File: config.mk
export PLATFORM = ihp-sg13g2
export DESIGN_NAME = phase_offset_generator
export DESIGN_NICKNAME = d
export VERILOG_FILES = /design/src/rtl/phase_offset_generator.sv
export SDC_FILE = /design/constraint.sdc
export NUM_CORES = 1
export LEC_CHECK = 0
export ABC_AREA = 1
export BUFFER_PORTS_ARGS = -buffer_cell sg13g2_buf_2
export CAP_MARGIN = 20
export CORE_MARGIN = 20
export CORE_UTILIZATION = 52
export CTS_BUF_LIST = sg13g2_buf_4
export DETAILED_ROUTE_END_ITERATION = 6
export PLACE_DENSITY = 0.72
export REMOVE_ABC_BUFFERS = 1
export SYNTH_ARGS = -nofsm -noshare
export SYNTH_HDL_FRONTEND = slang
export SYNTH_SLANG_ARGS = --single-unit
File: constraint.sdc
create_clock -name fpga_clk_i -period 4.56 [get_ports fpga_clk_i]
set_input_delay 0.912 -clock fpga_clk_i [delete_from_list [all_inputs] [get_ports fpga_clk_i]]
set_output_delay 0.912 -clock fpga_clk_i [all_outputs]
set_load 0.005 [all_outputs]
File: src/rtl/phase_offset_generator.sv
// phase_offset_generator: replays reference_i edges on generated_o
// after a programmable delay, counted in fpga_clk_i cycles.
//
// Ports:
//   fpga_clk_i      - block clock
//   reset_i         - synchronous active-high reset
//   reference_i     - asynchronous reference clock
//   offset_cycles_i - delay per edge, sampled when the edge is queued
//   generated_o     - delayed replica of the reference
//   pending_o       - number of queued edges
//   overflow_o      - sticky, set when an edge is dropped
module phase_offset_generator #(
  parameter int WIDTH = 5,
  parameter int DEPTH = 4
) (
  input  logic                       fpga_clk_i,
  input  logic                       reset_i,
  input  logic                       reference_i,
  input  logic [WIDTH-1:0]           offset_cycles_i,
  output logic                       generated_o,
  output logic [$clog2(DEPTH+1)-1:0] pending_o,
  output logic                       overflow_o
);

  localparam int TW = WIDTH + 1;
  localparam int PW = (DEPTH > 1) ? $clog2(DEPTH) : 1;
  localparam int CW = $clog2(DEPTH + 1);

  logic          r_sync1;
  logic          r_sync2;
  logic          r_sync3;
  logic [TW-1:0] r_ts;
  logic          r_lvl [DEPTH];
  logic [TW-1:0] r_due [DEPTH];
  logic [PW-1:0] r_rd;
  logic [PW-1:0] r_wr;
  logic [CW-1:0] r_cnt;
  logic          r_gen;
  logic          r_ovf;

  logic          w_edge;
  logic          w_empty;
  logic          w_full;
  logic          w_pop;
  logic          w_push;
  logic [TW-1:0] w_late;
  logic [TW-1:0] w_due;

  function automatic logic [PW-1:0] f_inc(
    input logic [PW-1:0] p
  );
    return (p == PW'(DEPTH - 1)) ? '0 : p + PW'(1);
  endfunction

  assign w_edge  = r_sync2 ^ r_sync3;
  assign w_empty = (r_cnt == '0);
  assign w_full  = (r_cnt == CW'(DEPTH));

  // Head is due when ts has reached or passed its stamp
  // (MSB of the modular difference clear).
  assign w_late  = r_ts - r_due[r_rd];
  assign w_pop   = !w_empty && !w_late[TW-1];

  // A full FIFO still accepts the edge if a slot frees
  // up in the same cycle.
  assign w_push  = w_edge && (!w_full || w_pop);

  // Stamp against the count of the following cycle so the
  // entry pops exactly offset cycles after the push edge,
  // giving k + 3 + offset from synchronizer capture.
  assign w_due   = r_ts + TW'(offset_cycles_i) + TW'(1);

  always_ff @(posedge fpga_clk_i) begin
    if (reset_i) begin
      r_sync1 <= 1'b0;
      r_sync2 <= 1'b0;
      r_sync3 <= 1'b0;
      r_ts    <= '0;
      r_rd    <= '0;
      r_wr    <= '0;
      r_cnt   <= '0;
      r_gen   <= 1'b0;
      r_ovf   <= 1'b0;
    end else begin
      r_sync1 <= reference_i;
      r_sync2 <= r_sync1;
      r_sync3 <= r_sync2;
      r_ts    <= r_ts + TW'(1);
      if (w_push) begin
        r_wr <= f_inc(r_wr);
      end
      if (w_pop) begin
        r_rd  <= f_inc(r_rd);
        r_gen <= r_lvl[r_rd];
      end
      if (w_push && !w_pop) begin
        r_cnt <= r_cnt + CW'(1);
      end else if (w_pop && !w_push) begin
        r_cnt <= r_cnt - CW'(1);
      end
      if (w_edge && !w_push) begin
        r_ovf <= 1'b1;
      end
    end
  end

  // Entry storage needs no reset: pointers and count
  // define which slots are valid.
  always_ff @(posedge fpga_clk_i) begin
    if (w_push) begin
      r_lvl[r_wr] <= r_sync2;
      r_due[r_wr] <= w_due;
    end
  end

  assign generated_o = r_gen;
  assign pending_o   = r_cnt;
  assign overflow_o  = r_ovf;

endmodule
# After elaboration in Yosys (flattened, before gate mapping)
# Memories as Yosys holds them, arrays and structs flattened. A register that Yosys moved wholly into a read port is not among the register bits.
# Index checks and enable logic that the tools add are counted.
# word_totals
register_bits	17
word_cells	43
output_inout_bits	5
mem_count	2
latch_bits	0
rom_bits	0
ram_bits	28
# classes
order_cmp	0
div_mod_pow	0
muxes	8
mul	0
n_eq_ne	3
n_bitwise	1
reduce_logical	13
add_sub_neg	8
n_shift	0
# mem_list
memory	depth	word_bits	rd	rd_ports_with_merged_regs	wr	line	rtl
r_due	4	6	1	1	1	34	logic [TW-1:0] r_due [DEPTH];
r_lvl	4	1	1	1	1	33	logic r_lvl [DEPTH];
# ops
op	n
6-bit by 1-bit adder with 6-bit output (second input constant)	2
2-bit two-way mux	4
6-bit by 5-bit adder with 6-bit output	1
3-bit two-way mux	2
6-bit subtractor	1
1-bit logical AND	5
1-bit zero test	5
2-bit by 1-bit adder with 2-bit output (second input constant)	2
2-bit equality test (second input constant)	2
3-bit by 1-bit adder with 3-bit output (second input constant)	1
3-bit equality test (second input constant)	1
3-bit zero test	1
3-bit by 1-bit subtractor with 3-bit output (second input constant)	1
1-bit two-way mux	2
2-bit nonzero test	1
1-bit logical OR	1
1-bit bitwise XOR	1

# Longest topological paths before layout
# depth
word_depth	9
depth_mapped	19
ltp_nobuf	18

# Worst setup path after synthesis
# Ideal clock, no wire load.
# synth_timing
path_type	input -> register
startpoint	input offset_cycles_i[1]
endpoint	memory r_due[1][5] (netlist bit)
setup_slack_ns	2.637
arrival_ns	1.795
cell_stages	11
n_path_buf	0
cell_sequence	xor2_1 -> nor2b_1 -> a21oi_1 -> a21oi_1 -> nand2_1 -> o21ai_1 -> nand2_1 -> o21ai_1 -> xnor2_1 -> nand2_1 -> o21ai_1
# synth_between
elab_chain_cells	2
# synth_rtl
item	line	rtl
from (decl)	19	input logic [WIDTH-1:0] offset_cycles_i,
6-bit by 5-bit adder with 6-bit output	71	assign w_due = r_ts + TW'(offset_cycles_i) + TW'(1);
6-bit by 1-bit adder with 6-bit output	71	
to (decl)	34	
# No other way between the ends.

==> summary.md <==
| Metric | Value |
|---|---|
| Outcome | `finished clean` |
| Post_cts resized | `0` |
| Root Driver | `buf_4` |
| Synth Register Bits | `between 40 and 50` |
| Cell area after layout | `~5000 sq um` |
| Most frequent cells in the layout | `48 x dfrbpq_1, 48 x tiehi, 36 x nand2_1` |
| CTS sink count | `48` |
| Hold-fix buffers, CTS | `0` |
| # Taps | `0` |
| Mapped Area | `approximately 4500 sq um` |
| Layout area overhead | `11.3%` |
| Minimum clock period | `2190 ps` |
| DPL Wire Length | `just over 5000 um` |
| Vias per cell | `roughly 5.2` |
| CTS H-tree lvls | `3` |
| WS Path Type | `flop to flop` |
| Non-filler cells in the finished layout | `~350` |
| Synth warn | `1` |
| Mapped Cells | `~280` |
| Worst Hold Class | `flop to flop` |
| Syn avg cell area | `roughly 16 sq um` |
| Die width | `~130 um` |
| Total track usage | `5.66%` |
| CTS tree | `built` |
| Max-fanout violation count | `0` |
| First-pass detailed-route iteration total | `4` |
| Power per cell area | `roughly 240 nW/um^2` |
| I/O pin count | `13` |
| Placer congestion estimate | `approximately 0.46` |
| Slew Limit Headroom | `89.2%` |
| WP data arrival | `roughly 2300 ps` |
| Vias in the first global route | `about 1,900` |
| Crit-path max FO | `8` |
| Antenna violations before repair | `0` |
| Clk pin slew, worst setup/hold paths | `~40 ps` |
| Vias | `between 1,500 and 2,000` |
| Hold endpoint | `r_sync2$_SDFF_PP0_` |
| Top post-synthesis cells by area | `dfrbpq_1 52%, mux2_1 6.8%, nand2_1 5.8%` |
| Worst setup margin | `about 2400 ps` |
| Fin util | `around 62%` |
| Num CTS Buffers | `9` |
| Hold Vio Cnt, Final | `0` |
| Unrepaired setup endpoints after global routing | `false` |
| WL Metal3 | `roughly 2800 um` |
| Leak Pwr | `about 210 nW` |
| Placeable Area | `between 8000 and 9000 sq um` |
| Fin Clk Skew | `around 6.4 ps` |
| Hold depth | `1` |
| R2r setup slk | `between 2000 and 2500 ps` |
| WL/cell | `approximately 19 um` |
| Total Nets Final | `between 300 and 400` |
| I/O Buffers | `12` |
| Max_cap viols | `0` |
| Die area | `about 18,000 sq um` |
| WL Metal4 | `around 150 um` |
| Drt total wl | `~6500 um` |
| Post-synthesis cell type count | `30` |
| Largest net degree at the start of global routing | `9` |
| Min-delay src | `r_sync1$_SDFF_PP0_` |
| Pin slew with the least headroom to its limit | `roughly 270 ps` |
| Type of origin of the critical path | `flop` |
| # rows | `23` |
| Setup Total Neg Slack | `0 ps` |
| F_max | `457 MHz` |
| Worst EP required | `between 4000 and 5000 ps` |
| Share of post-route cells with drive strength above 1 | `under 10%` |
| DRC | `0` |
| Setup crit end kind | `flop` |
| Post-synth top area cell | `dfrbpq_1` |
| Starting DRT DRC Count | `61` |
| Worst-skew pair later-pin latency | `approximately 230 ps` |
| Pre-CTS setup slack | `2370 ps` |
| Placed insts | `336` |
| Clk buf depth | `2` |
| WL Metal2 | `3560 um` |
| Hold Slack | `266 ps` |
| VDD IR-drop max | `between 1 and 1.5 mV` |
| Post-DRT Antenna Nets | `0` |
| Endpoints failing setup | `0` |
| Total grt overflow | `0` |
| Top cell type's share of synthesized area | `51.9%` |
| Post-CTS Setup Bufs | `0` |
| First-pass GRT wire length | `11,000 um` |
| Post-placement cell area | `between 4000 and 5000 sq um` |
| Initial Utilization | `55.9%` |
| RR Endpoint | `r_due[1][1]$_DFFE_PP_` |
| Seq/Total Area, Yosys | `51.9%` |
| Fin crit share | `approximately half` |
| Worst r2r path cells | `18` |
| Slew Viols, Final | `0` |
| Die Y | `133 um` |
| # diodes | `0` |
| Overall power | `1.22 mW` |
metal layers:
metal	GRT usage, %	vias up	share of wire (%)
Metal4	0	0	2.3
Metal5	0	-	0
Metal2	14.6	758	54
Metal3	8.79	18	43
Metal1	-	1029	-
power breakdown:
| group | switching [mW] | internal, mW |
|---|---|---|
| clock | 0.0878 | 0.0725 |
| combinational | 0.179 | 0.129 |
| sequential | 0.0396 | 0.709 |
| total | 0.306 | 0.910 |
flip-flops by register name (all words and copies together), names as in the netlist, named ones only:
| name | count |
|---|---|
| r_wr | 2 |
| generated_o | 1 |
| r_ts | 6 |
| overflow_o | 1 |
| r_lvl | 4 |
| r_sync3 | 1 |
| pending_o | 3 |
| r_rd | 2 |
| r_sync1 | 1 |
| r_sync2 | 1 |
| r_due | 24 |
critical path, cell delays in order (launching register included):
cell,delay (ps)
dfrbpq_1,250
buf_1,260
inv_8,70
nor2_1,80
nor3_2,50
nand2b_1,90
nand2_1,60
nand3_1,110
nand3_1,60
nand3_1,70
nand3_1,80
nand2_2,80
a21oi_2,110
inv_2,50
nor2_2,80
inv_2,50
nor2_2,70
buf_1,240
mux2_1,220
worst max path at each step:
stage	slack (ps)	startpoint	cells past startpoint	endpoint
after floorplan	2630	offset_cycles_i[1]	11	r_due[2][5]$_DFFE_PP_
after global placement	2420	flop	18	r_due[1][1]$_DFFE_PP_
after detailed placement	2370	flop	18	r_due[3][5]$_DFFE_PP_
after CTS	2360	flop	18	r_due[1][0]$_DFFE_PP_
after global routing	2090	flop	17	r_due[1][0]$_DFFE_PP_
final	2370	flop	18	r_due[1][1]$_DFFE_PP_
cell type report:
cell class,count,area (sq um)
fill,448,3060
sequential,48,2350
multi-input combinational,186,1830
tie,48,348
inverter,33,201
timing repair buffer,21,174
clock buffer,9,131
synthesized netlist by cell type:
cell type   n
a21o_1      2
a21oi_1    20
a21oi_2     1
a221oi_1    1
a22oi_1     1
buf_1       2
buf_16      1
buf_2       1
buf_4       3
buf_8       1
dfrbpq_1   48
inv_1      29
inv_2       2
inv_4       1
inv_8       1
mux2_1     17
nand2_1    36
nand2_2     4
nand2b_1    3
nand3_1    22
nand3b_1    2
nor2_1     29
nor2_2      3
nor2b_1     6
nor3_1     13
nor3_2      1
o21ai_1    14
tiehi       1
xnor2_1     5
xor2_1      6
cell families (layout without fill, tap and decap cells):
group / after synthesis / count (layout) / synth area share (%)
other: 1 / 48 / 0.160
muxes: 17 / 17 / 6.81
AOI/OAI and AO/OA: 39 / 39 / 8.26
and+or+nand+nor: 119 / 119 / 21.8
DFF: 48 / 48 / 51.9
buffers and inverters: 41 / 63 / 7.45
xor gates and xnor gates: 11 / 11 / 3.53
Note: power is estimated with default switching activity, not from simulation.
